### src/rtl/connect_count_accumulator_pkg.sv
// Shared definitions for the connect-count accumulator slice.
//   - Default widths for the tag, accumulator and result counters.
//   - RESULT_COUNT_WIDTH: width of the per-result component count (a term is 1<<count).
//   - cca_state_e: batch FSM encoding (CCA_IDLE / CCA_ACCUM / CCA_FULL).
// Optional feature macro used by the slice: CONNECT_ACCUM_OVERFLOW_DETECT_EN.
package connect_count_accumulator_pkg;

    localparam int EXTRA_DATA_WIDTH_DEF = 14;
    localparam int SUM_WIDTH_DEF        = 64;
    localparam int COUNT_WIDTH_DEF      = 32;
    localparam int RESULT_COUNT_WIDTH   = 6;

    typedef enum logic [1:0] {
        CCA_IDLE  = 2'd0,
        CCA_ACCUM = 2'd1,
        CCA_FULL  = 2'd2
    } cca_state_e;

endpackage

### src/rtl/connect_count_accumulator_if.sv
// Bus bundle between the compute stream / host side and the accumulator.
//   start, expectedCount      : batch request (sampled only while idle)
//   busy                      : accumulator is collecting or holding a batch
//   done, resultCount,
//   extraDataIn               : one compute result per cycle when done is high
//   resultValid, resultAck    : batch total handshake toward the host
//   resultSum, resultChecksum,
//   resultsReceived           : batch total, XOR of tags, accepted result count
//   strayResult, overflow     : sticky status flags
// slave modport is the accumulator side, master the producer/consumer side.
interface connect_count_accumulator_if
    import connect_count_accumulator_pkg::*;
#(
    parameter int EXTRA_DATA_WIDTH = EXTRA_DATA_WIDTH_DEF,
    parameter int SUM_WIDTH        = SUM_WIDTH_DEF,
    parameter int COUNT_WIDTH      = COUNT_WIDTH_DEF
);
    logic                          start;
    logic [COUNT_WIDTH-1:0]        expectedCount;
    logic                          busy;
    logic                          done;
    logic [RESULT_COUNT_WIDTH-1:0] resultCount;
    logic [EXTRA_DATA_WIDTH-1:0]   extraDataIn;
    logic                          resultValid;
    logic                          resultAck;
    logic [SUM_WIDTH-1:0]          resultSum;
    logic [EXTRA_DATA_WIDTH-1:0]   resultChecksum;
    logic [COUNT_WIDTH-1:0]        resultsReceived;
    logic                          strayResult;
    logic                          overflow;

    modport slave (
        input  start, expectedCount, done, resultCount, extraDataIn, resultAck,
        output busy, resultValid, resultSum, resultChecksum, resultsReceived,
               strayResult, overflow
    );

    modport master (
        output start, expectedCount, done, resultCount, extraDataIn, resultAck,
        input  busy, resultValid, resultSum, resultChecksum, resultsReceived,
               strayResult, overflow
    );
endinterface

### src/rtl/connect_count_accumulator_pow2_term_adder.sv
// pow2_term_adder: registers the decoded term 1<<n (input stage) and adds it
// to the running sum supplied by the caller (add stage, combinational here;
// the caller owns the sum register).
//   clk, rst  : clock, synchronous active-high reset
//   load_i    : capture a new term this cycle
//   n_i       : exponent of the term
//   sum_i     : current running sum
//   sum_o     : sum_i + registered term, modulo 2^SUM_WIDTH
//   carry_o   : carry out of the MSB (only when CONNECT_ACCUM_OVERFLOW_DETECT_EN)
module pow2_term_adder
    import connect_count_accumulator_pkg::*;
#(
    parameter int SUM_WIDTH = SUM_WIDTH_DEF
)(
    input  logic                          clk,
    input  logic                          rst,
    input  logic                          load_i,
    input  logic [RESULT_COUNT_WIDTH-1:0] n_i,
    input  logic [SUM_WIDTH-1:0]          sum_i,
    output logic [SUM_WIDTH-1:0]          sum_o
`ifdef CONNECT_ACCUM_OVERFLOW_DETECT_EN
    ,
    output logic                          carry_o
`endif
);
    localparam logic [SUM_WIDTH-1:0] TERM_ONE = {{(SUM_WIDTH-1){1'b0}}, 1'b1};

    logic [SUM_WIDTH-1:0] term_q;
    logic [SUM_WIDTH-1:0] term_d;

    // Term decode; holding the old term when idle keeps the adder input quiet.
    always_comb begin
        term_d = term_q;
        if (load_i) begin
            term_d = TERM_ONE << n_i;
        end else begin
            term_d = term_q;
        end
    end

    // Input-stage term register.
    always_ff @(posedge clk) begin
        if (rst) begin
            term_q <= {SUM_WIDTH{1'b0}};
        end else begin
            term_q <= term_d;
        end
    end

`ifdef CONNECT_ACCUM_OVERFLOW_DETECT_EN
    logic [SUM_WIDTH:0] wide_sum_s;

    // One extra bit exposes the carry out of the MSB.
    always_comb begin
        wide_sum_s = {1'b0, sum_i} + {1'b0, term_q};
        sum_o      = wide_sum_s[SUM_WIDTH-1:0];
        carry_o    = wide_sum_s[SUM_WIDTH];
    end
`else
    // Plain wrapping add.
    always_comb begin
        sum_o = sum_i + term_q;
    end
`endif

endmodule

### src/rtl/connect_count_accumulator.sv
// connect_count_accumulator: sums 2^resultCount over a batch of compute
// results, XORs their tags into a checksum, and hands the total to the host
// with a valid/ack handshake.
//   clk, rst : clock, synchronous active-high reset (abandons any batch)
//   bus      : connect_count_accumulator_if.slave (see interface header)
// Pipeline: done/resultCount/extraDataIn are registered (S1), then added (S2),
// so a result at cycle N is visible in resultSum at N+2.
// A result counts only if the FSM was in ACCUM both when it entered S1 and
// while it sits in S1; anything else is dropped and raises strayResult. This
// makes done coincident with start stray, and drops results arriving after the
// batch filled.
// Optional feature: CONNECT_ACCUM_OVERFLOW_DETECT_EN enables the sticky
// overflow flag; otherwise overflow is tied low.
module connect_count_accumulator
    import connect_count_accumulator_pkg::*;
#(
    parameter int EXTRA_DATA_WIDTH = EXTRA_DATA_WIDTH_DEF,
    parameter int SUM_WIDTH        = SUM_WIDTH_DEF,
    parameter int COUNT_WIDTH      = COUNT_WIDTH_DEF
)(
    input logic                        clk,
    input logic                        rst,
    connect_count_accumulator_if.slave bus
);
    localparam logic [COUNT_WIDTH-1:0] COUNT_ONE  = {{(COUNT_WIDTH-1){1'b0}}, 1'b1};
    localparam logic [COUNT_WIDTH-1:0] COUNT_ZERO = {COUNT_WIDTH{1'b0}};

    cca_state_e                  state_q, state_d;
    logic                        s1_valid_q, s1_valid_d;
    logic                        s1_armed_q, s1_armed_d;
    logic [EXTRA_DATA_WIDTH-1:0] s1_tag_q, s1_tag_d;
    logic [COUNT_WIDTH-1:0]      expected_q, expected_d;
    logic [COUNT_WIDTH-1:0]      received_q, received_d;
    logic [COUNT_WIDTH-1:0]      received_inc_s;
    logic [SUM_WIDTH-1:0]        sum_q, sum_d;
    logic [SUM_WIDTH-1:0]        sum_add_s;
    logic [EXTRA_DATA_WIDTH-1:0] checksum_q, checksum_d;
    logic                        stray_q, stray_d;
    logic                        busy_q, busy_d;
    logic                        valid_q, valid_d;
    logic                        start_take_s;
    logic                        accept_s;
    logic                        stray_hit_s;
    logic                        last_s;
`ifdef CONNECT_ACCUM_OVERFLOW_DETECT_EN
    logic                        carry_s;
    logic                        overflow_q, overflow_d;
`endif

    pow2_term_adder #(
        .SUM_WIDTH (SUM_WIDTH)
    ) u_term_adder (
        .clk     (clk),
        .rst     (rst),
        .load_i  (bus.done),
        .n_i     (bus.resultCount),
        .sum_i   (sum_q),
        .sum_o   (sum_add_s)
`ifdef CONNECT_ACCUM_OVERFLOW_DETECT_EN
        ,
        .carry_o (carry_s)
`endif
    );

    // Qualifiers: which start is honoured, which S1 entry is accepted or stray.
    always_comb begin
        start_take_s = (state_q == CCA_IDLE) && bus.start;
        accept_s     = s1_valid_q && s1_armed_q && (state_q == CCA_ACCUM);
        stray_hit_s  = s1_valid_q && !accept_s;
        if (&received_q) begin
            received_inc_s = received_q;
        end else begin
            received_inc_s = received_q + COUNT_ONE;
        end
        last_s = accept_s && (received_inc_s == expected_q);
    end

    // Batch FSM next state.
    always_comb begin
        state_d = state_q;
        case (state_q)
            CCA_IDLE: begin
                if (bus.start) begin
                    if (bus.expectedCount == COUNT_ZERO) begin
                        state_d = CCA_FULL;
                    end else begin
                        state_d = CCA_ACCUM;
                    end
                end else begin
                    state_d = CCA_IDLE;
                end
            end
            CCA_ACCUM: begin
                if (last_s) begin
                    state_d = CCA_FULL;
                end else begin
                    state_d = CCA_ACCUM;
                end
            end
            CCA_FULL: begin
                if (bus.resultAck) begin
                    state_d = CCA_IDLE;
                end else begin
                    state_d = CCA_FULL;
                end
            end
            default: begin
                state_d = CCA_IDLE;
            end
        endcase
        busy_d  = (state_d != CCA_IDLE);
        valid_d = (state_d == CCA_FULL);
    end

    // Input stage capture: the armed bit remembers the state at capture time.
    always_comb begin
        s1_valid_d = bus.done;
        s1_armed_d = (state_q == CCA_ACCUM);
        if (bus.done) begin
            s1_tag_d = bus.extraDataIn;
        end else begin
            s1_tag_d = s1_tag_q;
        end
    end

    // Add stage and batch bookkeeping; start clears, accepted results accumulate.
    always_comb begin
        sum_d      = sum_q;
        checksum_d = checksum_q;
        received_d = received_q;
        expected_d = expected_q;
        if (start_take_s) begin
            sum_d      = {SUM_WIDTH{1'b0}};
            checksum_d = {EXTRA_DATA_WIDTH{1'b0}};
            received_d = COUNT_ZERO;
            expected_d = bus.expectedCount;
        end else if (accept_s) begin
            sum_d      = sum_add_s;
            checksum_d = checksum_q ^ s1_tag_q;
            received_d = received_inc_s;
        end else begin
            sum_d      = sum_q;
        end
        // A stray seen in the start cycle belongs to the new window, so set wins.
        stray_d = stray_q;
        if (stray_hit_s) begin
            stray_d = 1'b1;
        end else if (start_take_s) begin
            stray_d = 1'b0;
        end else begin
            stray_d = stray_q;
        end
    end

`ifdef CONNECT_ACCUM_OVERFLOW_DETECT_EN
    // Sticky overflow: any carry out while adding an accepted result.
    always_comb begin
        overflow_d = overflow_q;
        if (start_take_s) begin
            overflow_d = 1'b0;
        end else if (accept_s && carry_s) begin
            overflow_d = 1'b1;
        end else begin
            overflow_d = overflow_q;
        end
    end

    // Overflow flag register.
    always_ff @(posedge clk) begin
        if (rst) begin
            overflow_q <= 1'b0;
        end else begin
            overflow_q <= overflow_d;
        end
    end

    assign bus.overflow = overflow_q;
`else
    assign bus.overflow = 1'b0;
`endif

    // State, pipeline and result registers.
    always_ff @(posedge clk) begin
        if (rst) begin
            state_q    <= CCA_IDLE;
            s1_valid_q <= 1'b0;
            s1_armed_q <= 1'b0;
            s1_tag_q   <= {EXTRA_DATA_WIDTH{1'b0}};
            expected_q <= COUNT_ZERO;
            received_q <= COUNT_ZERO;
            sum_q      <= {SUM_WIDTH{1'b0}};
            checksum_q <= {EXTRA_DATA_WIDTH{1'b0}};
            stray_q    <= 1'b0;
            busy_q     <= 1'b0;
            valid_q    <= 1'b0;
        end else begin
            state_q    <= state_d;
            s1_valid_q <= s1_valid_d;
            s1_armed_q <= s1_armed_d;
            s1_tag_q   <= s1_tag_d;
            expected_q <= expected_d;
            received_q <= received_d;
            sum_q      <= sum_d;
            checksum_q <= checksum_d;
            stray_q    <= stray_d;
            busy_q     <= busy_d;
            valid_q    <= valid_d;
        end
    end

    assign bus.busy            = busy_q;
    assign bus.resultValid     = valid_q;
    assign bus.resultSum       = sum_q;
    assign bus.resultChecksum  = checksum_q;
    assign bus.resultsReceived = received_q;
    assign bus.strayResult     = stray_q;

endmodule

### src/flat_wrapper.sv
// flat-port wrapper written by rule: the top's interface ports become plain ports
module connect_count_accumulator_flat import connect_count_accumulator_pkg::*;
#(
    parameter int EXTRA_DATA_WIDTH = EXTRA_DATA_WIDTH_DEF,
    parameter int SUM_WIDTH        = SUM_WIDTH_DEF,
    parameter int COUNT_WIDTH      = COUNT_WIDTH_DEF
)
  (clk, rst, bus_start, bus_expectedCount, bus_done, bus_resultCount, bus_extraDataIn, bus_resultAck, bus_busy, bus_resultValid, bus_resultSum, bus_resultChecksum, bus_resultsReceived, bus_strayResult, bus_overflow);
  connect_count_accumulator_if #(.EXTRA_DATA_WIDTH(EXTRA_DATA_WIDTH), .SUM_WIDTH(SUM_WIDTH), .COUNT_WIDTH(COUNT_WIDTH)) bus_i ();
  input logic clk;
  input logic rst;
  input wire logic [$bits(bus_i.start)-1:0] bus_start;
  input wire logic [$bits(bus_i.expectedCount)-1:0] bus_expectedCount;
  input wire logic [$bits(bus_i.done)-1:0] bus_done;
  input wire logic [$bits(bus_i.resultCount)-1:0] bus_resultCount;
  input wire logic [$bits(bus_i.extraDataIn)-1:0] bus_extraDataIn;
  input wire logic [$bits(bus_i.resultAck)-1:0] bus_resultAck;
  output wire logic [$bits(bus_i.busy)-1:0] bus_busy;
  output wire logic [$bits(bus_i.resultValid)-1:0] bus_resultValid;
  output wire logic [$bits(bus_i.resultSum)-1:0] bus_resultSum;
  output wire logic [$bits(bus_i.resultChecksum)-1:0] bus_resultChecksum;
  output wire logic [$bits(bus_i.resultsReceived)-1:0] bus_resultsReceived;
  output wire logic [$bits(bus_i.strayResult)-1:0] bus_strayResult;
  output wire logic [$bits(bus_i.overflow)-1:0] bus_overflow;
  assign bus_i.start = bus_start;
  assign bus_i.expectedCount = bus_expectedCount;
  assign bus_i.done = bus_done;
  assign bus_i.resultCount = bus_resultCount;
  assign bus_i.extraDataIn = bus_extraDataIn;
  assign bus_i.resultAck = bus_resultAck;
  assign bus_busy = bus_i.busy;
  assign bus_resultValid = bus_i.resultValid;
  assign bus_resultSum = bus_i.resultSum;
  assign bus_resultChecksum = bus_i.resultChecksum;
  assign bus_resultsReceived = bus_i.resultsReceived;
  assign bus_strayResult = bus_i.strayResult;
  assign bus_overflow = bus_i.overflow;
  connect_count_accumulator #(.EXTRA_DATA_WIDTH(EXTRA_DATA_WIDTH), .SUM_WIDTH(SUM_WIDTH), .COUNT_WIDTH(COUNT_WIDTH)) u_core (.clk(clk), .rst(rst), .bus(bus_i));
endmodule
### config.mk
export PLATFORM = asap7
export DESIGN_NAME = connect_count_accumulator_flat
export DESIGN_NICKNAME = d
export VERILOG_FILES = /design/src/rtl/connect_count_accumulator_pkg.sv /design/src/rtl/connect_count_accumulator_if.sv /design/src/rtl/connect_count_accumulator_pow2_term_adder.sv /design/src/rtl/connect_count_accumulator.sv /design/src/flat_wrapper.sv
export SDC_FILE = /design/constraint.sdc
export NUM_CORES = 1
export LEC_CHECK = 0
export BUFFER_PORTS_ARGS = -buffer_cell BUFx2_ASAP7_75t_R
export CAP_MARGIN = 20
export CORE_AREA = 1 1 22.9 23.1
export CORNER = WC
export DETAILED_ROUTE_END_ITERATION = 7
export DIE_AREA = 0 0 23.9 24.1
export PLACE_DENSITY = 0.73
export SYNTH_ARGS = -nofsm -noshare
export SYNTH_HDL_FRONTEND = slang
export SYNTH_SLANG_ARGS = --single-unit
### constraint.sdc
# times in ps, capacitances in fF
create_clock -name clk -period 970 [get_ports clk]
set_clock_uncertainty 15 [all_clocks]
set_input_delay 97 -clock clk [delete_from_list [all_inputs] [get_ports clk]]
set_output_delay 97 -clock clk [all_outputs]
set_load 2 [all_outputs]
### asap7_excerpts/config.mk
# From asap7/config.mk (excerpt)
# A value set with ?= is a default, which the design's own settings replace.
export DONT_USE_CELLS          = *x1p*_ASAP7* *xp*_ASAP7*
export DONT_USE_CELLS          += SDF* ICG*
export PLACE_DENSITY ?= 0.60
export MIN_ROUTING_LAYER       ?= M2
export MIN_CLK_ROUTING_LAYER   ?= M4
export MAX_ROUTING_LAYER       ?= M7
### asap7_excerpts/tech.lef
# From asap7/lef/asap7_tech_1x_201209.lef (excerpt)
LAYER M2
  TYPE ROUTING ;
  DIRECTION HORIZONTAL ;
  WIDTH 0.018 ;
  PITCH 0.045 0.036 ;
END M2
LAYER M3
  TYPE ROUTING ;
  DIRECTION VERTICAL ;
  PITCH 0.036 ;
  WIDTH 0.018 ;
END M3
LAYER M4
  TYPE ROUTING ;
  DIRECTION HORIZONTAL ;
  PITCH 0.048 ;
  WIDTH 0.024 ;
END M4
LAYER M5
  TYPE ROUTING ;
  DIRECTION VERTICAL ;
  PITCH 0.048 ;
  WIDTH 0.024 ;
END M5
LAYER M6
  TYPE ROUTING ;
  DIRECTION HORIZONTAL ;
  PITCH 0.064 ;
  WIDTH 0.032 ;
END M6
LAYER M7
  TYPE ROUTING ;
  DIRECTION VERTICAL ;
  PITCH 0.064 ;
  WIDTH 0.032 ;
  TYPE ROUTING ;
  DIRECTION VERTICAL ;
END M7
# From asap7/lef/asap7sc7p5t_28_R_1x_220121a.lef (excerpt)
SITE asap7sc7p5t
  CLASS CORE ;
  SIZE 0.054 BY 0.270 ;
END asap7sc7p5t
### asap7_excerpts/setRC.tcl
# From asap7/setRC.tcl (excerpt)
# kohm/um and fF/um, for estimates until the routed wires are extracted.
set_layer_rc -layer M2 -resistance 4.62311E-02 -capacitance 1.84542E-01
set_layer_rc -layer M3 -resistance 3.63251E-02 -capacitance 1.53955E-01
set_layer_rc -layer M4 -resistance 2.03083E-02 -capacitance 1.89434E-01
set_layer_rc -layer M5 -resistance 1.93005E-02 -capacitance 1.71593E-01
set_layer_rc -layer M6 -resistance 1.18619E-02 -capacitance 1.76146E-01
set_layer_rc -layer M7 -resistance 1.25311E-02 -capacitance 1.47030E-01
set_wire_rc -signal -resistance 3.23151E-02 -capacitance 1.73323E-01
set_wire_rc -clock -resistance 5.13971E-02 -capacitance 1.44549E-01
### asap7_excerpts/cells.lib
/* Excerpt of the cell library that the flow read, with its values unchanged. It holds, for a
   selection of cell families, the type with the most total area after synthesis. It also covers
   part of the worst setup path after layout. Delay tables are given for some arcs of that path, cut
   to the rows and columns near its slews and loads. Of an arc's conditions, only those that set its
   delay on the path are kept. Units and nominal conditions, the same in each file, are given once.
   Everything else is left out. */
/* asap7/lib/NLDM/asap7sc7p5t_AO_RVT_SS_nldm_211120.lib.gz */
library (asap7sc7p5t_AO_RVT_SS_nldm_211120) {
  delay_model : table_lookup;
  capacitive_load_unit (1,ff);
  leakage_power_unit : "1pW";
  time_unit : "1ps";
  voltage_unit : "1V";
  nom_temperature : 100;
  nom_voltage : 0.63;
  operating_conditions (PVT_0P63V_100C) {
    process : 1;
    temperature : 100;
    voltage : 0.63;
  }
  lu_table_template (delay_template_7x7_x1) {
    variable_1 : input_net_transition;
    variable_2 : total_output_net_capacitance;
  }
  cell (AO32x1_ASAP7_75t_R) {
    area : 0.11664;
    pin (Y) {
      direction : output;
      function : "(A1 * A2 * A3) + (B1 * B2)";
      timing () {
        related_pin : "A3";
        timing_sense : positive_unate;
        timing_type : combinational;
        when : "(A1 * A2 * B1 * !B2)";
        cell_fall (delay_template_7x7_x1) {
          index_1 ("10, 20, 40, 80");
          index_2 ("0.72, 1.44");
          values ( \
            "45.9461, 51.251", \
            "48.4796, 53.771", \
            "53.504, 58.8017", \
            "62.8079, 68.22" \
          );
        }
      }
    }
    pin (A1) {
      direction : input;
      capacitance : 0.466978;
    }
    pin (A2) {
      direction : input;
      capacitance : 0.382854;
    }
    pin (A3) {
      direction : input;
      capacitance : 0.431154;
    }
    pin (B1) {
      direction : input;
      capacitance : 0.415392;
    }
    pin (B2) {
      direction : input;
      capacitance : 0.373094;
    }
  }
}
/* asap7/lib/NLDM/asap7sc7p5t_INVBUF_RVT_SS_nldm_220122.lib.gz */
library (asap7sc7p5t_INVBUF_RVT_SS_nldm_211120) {
  lu_table_template (delay_template_7x7_x1) {
    variable_1 : input_net_transition;
    variable_2 : total_output_net_capacitance;
  }
  cell (BUFx2_ASAP7_75t_R) {
    area : 0.0729;
    leakage_power () {
      value : 1885.9;
    }
    pin (Y) {
      direction : output;
      function : "A";
      timing () {
        related_pin : "A";
        timing_sense : positive_unate;
        timing_type : combinational;
        cell_fall (delay_template_7x7_x1) {
          index_1 ("40, 80, 160, 320");
          index_2 ("2.88, 5.76, 11.52");
          values ( \
            "44.6455, 52.5143, 66.8659", \
            "56.051, 64.2226, 78.8034", \
            "71.0918, 79.6918, 94.6481", \
            "90.3932, 99.7744, 115.247" \
          );
        }
      }
    }
    pin (A) {
      direction : input;
      capacitance : 0.5065;
    }
  }
}
/* asap7/lib/NLDM/asap7sc7p5t_OA_RVT_SS_nldm_211120.lib.gz */
library (asap7sc7p5t_OA_RVT_SS_nldm_211120) {
  lu_table_template (delay_template_7x7_x1) {
    variable_1 : input_net_transition;
    variable_2 : total_output_net_capacitance;
  }
  cell (OAI21x1_ASAP7_75t_R) {
    area : 0.11664;
    leakage_power () {
      value : 1909.21;
    }
    pin (Y) {
      direction : output;
      function : "(!A1 * !A2) + (!B)";
      timing () {
        related_pin : "A2";
        timing_sense : negative_unate;
        timing_type : combinational;
        cell_rise (delay_template_7x7_x1) {
          index_1 ("40, 80");
          index_2 ("0.72, 1.44, 2.88");
          values ( \
            "23.016, 28.2691, 37.8724", \
            "28.5238, 35.1494, 46.5346" \
          );
        }
      }
    }
    pin (A1) {
      direction : input;
      capacitance : 1.02824;
    }
    pin (A2) {
      direction : input;
      capacitance : 0.874367;
    }
    pin (B) {
      direction : input;
      capacitance : 1.16756;
    }
  }
}
/* asap7/lib/NLDM/asap7sc7p5t_SEQ_RVT_SS_nldm_220123.lib */
library (asap7sc7p5t_SEQ_RVT_SS_nldm_220123) {
  cell (DFFHQNx1_ASAP7_75t_R) {
    area : 0.2916;
    leakage_power () {
      value : 3148.24;
    }
    pin (QN) {
      direction : output;
      function : "IQN";
    }
    pin (CLK) {
      direction : input;
      capacitance : 0.446638;
    }
    pin (D) {
      direction : input;
      capacitance : 0.524726;
    }
    ff (IQN,IQNN) {
      clocked_on : "CLK";
      next_state : "!D";
    }
  }
}
/* asap7/lib/NLDM/asap7sc7p5t_SIMPLE_RVT_SS_nldm_211120.lib.gz */
library (asap7sc7p5t_SIMPLE_RVT_SS_nldm_211120) {
  lu_table_template (delay_template_7x7_x1) {
    variable_1 : input_net_transition;
    variable_2 : total_output_net_capacitance;
  }
  cell (AND2x2_ASAP7_75t_R) {
    area : 0.08748;
    leakage_power () {
      value : 2258.46;
    }
    pin (Y) {
      direction : output;
      function : "(A * B)";
    }
    pin (A) {
      direction : input;
      capacitance : 0.447496;
    }
    pin (B) {
      direction : input;
      capacitance : 0.490388;
    }
  }
  cell (AND2x4_ASAP7_75t_R) {
    area : 0.1458;
    pin (Y) {
      direction : output;
      function : "(A * B)";
      timing () {
        related_pin : "B";
        timing_sense : positive_unate;
        timing_type : combinational;
        cell_fall (delay_template_7x7_x1) {
          index_1 ("20, 40");
          index_2 ("2.88, 5.76");
          values ( \
            "32.4194, 37.0414", \
            "39.4953, 43.9945" \
          );
        }
      }
    }
    pin (A) {
      direction : input;
      capacitance : 0.952813;
    }
    pin (B) {
      direction : input;
      capacitance : 0.914873;
    }
  }
  cell (OR4x1_ASAP7_75t_R) {
    area : 0.10206;
    pin (Y) {
      direction : output;
      function : "(A) + (B) + (C) + (D)";
      timing () {
        related_pin : "D";
        timing_sense : positive_unate;
        timing_type : combinational;
        cell_fall (delay_template_7x7_x1) {
          index_1 ("20, 40");
          index_2 ("1.44, 2.88, 5.76");
          values ( \
            "66.0229, 76.118, 92.8381", \
            "69.2171, 79.3043, 96.0238" \
          );
        }
      }
    }
    pin (A) {
      direction : input;
      capacitance : 0.553988;
    }
    pin (B) {
      direction : input;
      capacitance : 0.50988;
    }
    pin (C) {
      direction : input;
      capacitance : 0.505853;
    }
    pin (D) {
      direction : input;
      capacitance : 0.524946;
    }
  }
  cell (XNOR2x2_ASAP7_75t_R) {
    area : 0.16038;
    leakage_power () {
      value : 3279.96;
    }
    pin (Y) {
      direction : output;
      function : "(A * B) + (!A * !B)";
      timing () {
        related_pin : "B";
        timing_sense : negative_unate;
        timing_type : combinational;
        when : "!A";
        cell_fall (delay_template_7x7_x1) {
          index_1 ("10, 20, 40");
          index_2 ("1.44, 2.88, 5.76");
          values ( \
            "52.9318, 58.5412, 67.5719", \
            "55.9515, 61.5495, 70.5937", \
            "61.3654, 66.9726, 76.0082" \
          );
        }
      }
    }
    pin (A) {
      direction : input;
      capacitance : 0.902191;
    }
    pin (B) {
      direction : input;
      capacitance : 0.858791;
    }
  }
}
# Cells and area after synthesis, for the excerpt's cell types
synth_cell_usage:
  columns: ["cell", "count", "area_um2"]
  rows:
  - ["DFFHQNx1", 226, 65.902]
  - ["BUFx2", 231, 16.840]
  - ["AND2x2", 169, 14.784]
  - ["XNOR2x2", 90, 14.434]
  - ["OAI21x1", 95, 11.081]
  - ["OR4x1", 52, 5.307]
  - ["AO32x1", 4, 0.467]
  - ["AND2x4", 1, 0.146]
  - ["other types (30)", 1239, 125.548]
  - ["total", 2107, 254.508]

# Slew, load and delay along the final worst setup path
# With extracted wires. A load is pins plus wire; the timer also models wire resistance, so a delay can differ from the table's value at that load.
layout_path_start:
  path_kind: "register -> register"
  launch_clock_arrival_ps: 118.8
layout_arcs:
  columns: ["cell", "arc", "edge_in_out", "input_wire_delay_ps", "input_transition_ps", "fanout", "output_load_fF", "cell_delay_ps"]
  rows:
  - ["DFFHQNx1", "CLK->QN", "rise->fall", 0.0, 21.3, 4, 3.49, 100.1]
  - ["OR5x1", "E->Y", "fall->fall", 0.1, 61.8, 4, 3.25, 100.0]
  - ["OR3x1", "A->Y", "fall->fall", 0.4, 54.1, 13, 10.83, 106.1]
  - ["BUFx2", "A->Y", "fall->fall", 2.3, 125.1, 6, 4.28, 68.5]
  - ["OR4x1", "D->Y", "fall->fall", 0.2, 33.4, 3, 2.72, 77.0]
  - ["OAI21x1", "A2->Y", "fall->rise", 0.1, 44.3, 1, 0.62, 22.8]
  - ["AO21x1", "A2->Y", "rise->rise", 0.0, 32.8, 2, 1.58, 38.9]
  - ["XNOR2x2", "B->Y", "rise->fall", 0.1, 29.6, 1, 0.67, 55.6]
  - ["OR5x1", "E->Y", "fall->fall", 0.1, 15.5, 1, 0.61, 71.7]
  - ["OR5x1", "C->Y", "fall->fall", 0.1, 24.3, 2, 1.77, 80.3]
  - ["AO32x1", "A3->Y", "fall->fall", 0.4, 38.3, 1, 1.01, 55.2]
  - ["AND2x4", "B->Y", "fall->fall", 0.1, 23.4, 1, 0.72, 30.2]
layout_path_end:
  arrival_ps: 929.4
  t_required_ps: 1066.8
  setup_slack_ps: 137.4

==> metrics.txt <==
kind of end point of the critical path register; antenna violation net count after detailed routing 0; crit start category register; Max clock buf depth 3; Total Die Area around 580 µm²; Most common cell on crit path OR5x1_ASAP7_75t_R; data required time at the worst endpoint ~1100 ps; final worst-path cycle share 0.858; Area Overhead vs Synth 3.20%; mapped cell area between 200 and 300 µm²; number of cell rows around 80; Multi-input gate area about 160 µm²; total number of vias 18500; Max rail drop VDD approximately 0.0022 V; synth warn 1; TritonCTS clock tree done; max-slew violation count 0; sum of overflow across all layers after global routing 0; Avg WL per Cell 2.53 µm; share of post-route cells with drive strength above 1 0.409; detailed-routed wire length on M3 approximately 2800 µm; CTS root buffer BUFx8_ASAP7_75t_R; placeable core region 478 µm²; most common cell after layout, fill and taps aside DFFHQNx1_ASAP7_75t_R; count of buffers from port buffering about 170; cell-by-cell trace of the critical path OR5x1 > OR3x1 > BUFx2 > OR4x1 > OAI21x1 > AO21x1 > XNOR2x2 > OR5x1 > OR5x1 > AO32x1 > AND2x4; Storage cell area 65.9 µm²; Total Routed Length around 5700 µm; Non-Filler Cell Area, Final 263 µm²; instance count of the mapped netlist 2107; largest net degree at the start of global routing between 70 and 80; CP Max Fanout 13; commonest cells after routing, fill and taps aside DFFHQNx1_ASAP7_75t_R, INVx1_ASAP7_75t_R, BUFx2_ASAP7_75t_R, AND2x2_ASAP7_75t_R, NAND2x1_ASAP7_75t_R; maximum cell stage delay along the critical path around 110 ps; final core occ 0.549; Layout Nets roughly 2100; sequential fraction of the synthesis area 0.259; power per cell area ~1700 nW/µm²; maximum frequency from static timing analysis about 1200 MHz; average size of a mapped cell 0.121 µm²; Final setup viols 0; final critical path time including I/O delays and setup roughly 830 ps; global router's overall resource usage 0.115; chip height between 20 and 25 µm; Cell Area, Placed between 200 and 300 µm²; # Post-CTS Setup Buffers 0; leakage power total between 3000 and 4000 nW; insertion delay to the later sink of the worst-skew pair 122 ps; vias per cell 8.21; worst max-slew margin expressed relative to the limit 0.149; number of library cell types mapped by synthesis 38; Seq cells post-synth between 200 and 250; number of clock sinks seen by CTS around 230; global-route wire length before repair between 8000 and 9000 µm; clock-pin transition on the worst setup and hold timing paths 22 ps; Num CTS Buffers 16; overall power of the completed layout about 450 µW; unrepaired setup endpoints after global routing no; number of iterations in the first detailed-routing pass 4; result of the run complete, no violations; Max-Cap Viols 0; Slowest cell on crit path OR3x1_ASAP7_75t_R; number of hold violations in the final report 0; final RePlAce weighted congestion roughly 0.6; wire length on M4 approximately 530 µm; via count of the first global-routing pass around 17000; startpoint-to-endpoint class of the critical path reg2reg; number of inserted filler cells in the final layout about 2500; DRC violations left 0; final sum of negative setup slack 0 ps; I/O pins 171; data arrival time of the worst path 929 ps; Tightest Hold Check Type in2reg; Worst Hold Slack between 10 and 15 ps; total inserted antenna cells 0; H-tree depth reported by CTS 1; drt first-iter violations between 300 and 400; slew at the pin closest to its max-slew limit 272 ps; HPWL after detailed placement about 4400 µm; sum of routed wire segments on M2 ~2200 µm; total nets after synthesis about 2200; Die Span X between 20 and 25 µm; effective utilization at floorplan 0.532
[per-stage QoR]
step           instances  worst slack, ps
3_3_place_gp        2221              156
6_report            2250              137
4_1_cts             2250              143
3_5_place_dp        2221              147
5_1_grt             2250              125
2_1_floorplan       2107              226
[cell usage after synthesis (all sizes together)]
master,number,area [µm²]
AND2,170,14.9
AND3,97,8.49
AND4,38,3.88
AND5,4,0.467
AO21,62,5.42
AO211,4,0.933
AO22,3,0.394
AO221,19,2.77
AO31,6,1.40
AO32,4,0.467
AOI21,28,3.27
AOI211,22,3.85
AOI22,2,0.292
AOI221,5,1.02
BUF,232,17.0
DFFHQN,226,65.9
FA,1,0.204
INV,190,8.31
MAJ,56,7.35
NAND2,118,10.3
NAND3,10,1.60
NOR2,45,3.94
NOR3,7,1.12
OA21,69,7.04
OA211,90,10.5
OA22,4,0.583
OA31,7,1.53
OAI21,95,11.1
OAI22,72,10.5
OR2,70,6.12
OR3,115,10.1
OR4,52,5.31
OR5,21,2.45
TIELO,1,0.0437
XNOR2,90,14.4
XOR2,72,11.5
[layout make-up]
class,instances,share of cell area
inverter,190,0.0318
sequential,226,0.251
timing repair buffer,185,0.0522
multi-input combinational,1458,0.622
tie,1,0.000167
clock buffer,23,0.0216
clock inverter,5,0.00372
tap,162,0.0180
[layer usage]
layer	vias up	track usage
M7	-	0
M6	2	0
M5	3	0.0235
M4	154	0.0211
M3	1054	0.240
M2	10100	0.275
M1	7143	-
[logic make-up (layout without fill, tap and decap cells)]
family,count (synthesis),count (layout),share of synthesized area
AND/OR/NAND/NOR,747,747,0.270
other,1,1,0.000172
XOR/XNOR,162,162,0.102
flip-flops,226,226,0.259
adder cells (fa/ha/maj),57,57,0.0297
buffers and inverters,422,403,0.0994
AO/OA/AOI/OAI,492,492,0.240
[worst max-delay path, delay by kind of cell (launching register included)]
family / cells / cell delay, ps
buffers and inverters: 1 / 68
DFF: 1 / 100
xor gates and xnor gates: 1 / 56
and+or+nand+nor: 6 / 465
AOI/OAI and AO/OA: 3 / 117
[registers in the layout, indices dropped and copies added, names as in the netlist, 14 cells and up]
register,cells
u_core.bus.resultChecksum,14
u_core.u_term_adder.term_q,64
u_core.bus.resultSum,64
u_core.s1_tag_q,14
u_core.expected_q,32
u_core.bus.resultsReceived,32
[worst paths after layout]
check                                                                   end  cells after the start                                   startpoint  slack (ps)
worst max register to register                 u_core.state_q[0]$_SDFF_PP0_                     11   u_core.bus.resultsReceived[4]$_SDFFE_PP0P_         137
worst max-delay path                           u_core.state_q[0]$_SDFF_PP0_                     11   u_core.bus.resultsReceived[4]$_SDFFE_PP0P_         137
worst min-delay path                       u_core.s1_tag_q[13]$_SDFFE_PP0P_                      2                          bus_extraDataIn[13]          10
worst min register to register  u_core.bus.resultsReceived[31]$_SDFFE_PP0P_                      1  u_core.bus.resultsReceived[31]$_SDFFE_PP0P_          77
[timing repair]
item | 4_1_cts | 5_1_grt
endpoints found under the hold margin | 2 | 0
gates resized for setup | 0 | 0
hold buffers | 1 | 0
[report_power, final]
group | internal (mW) | switching [mW] | total, mW
Combinational | 0.0158 | 0.0194 | 0.0382
Clock | 0.0969 | 0.0835 | 0.181
Sequential | 0.223 | 0.00519 | 0.229
Note: power is estimated with default switching activity, not from simulation.
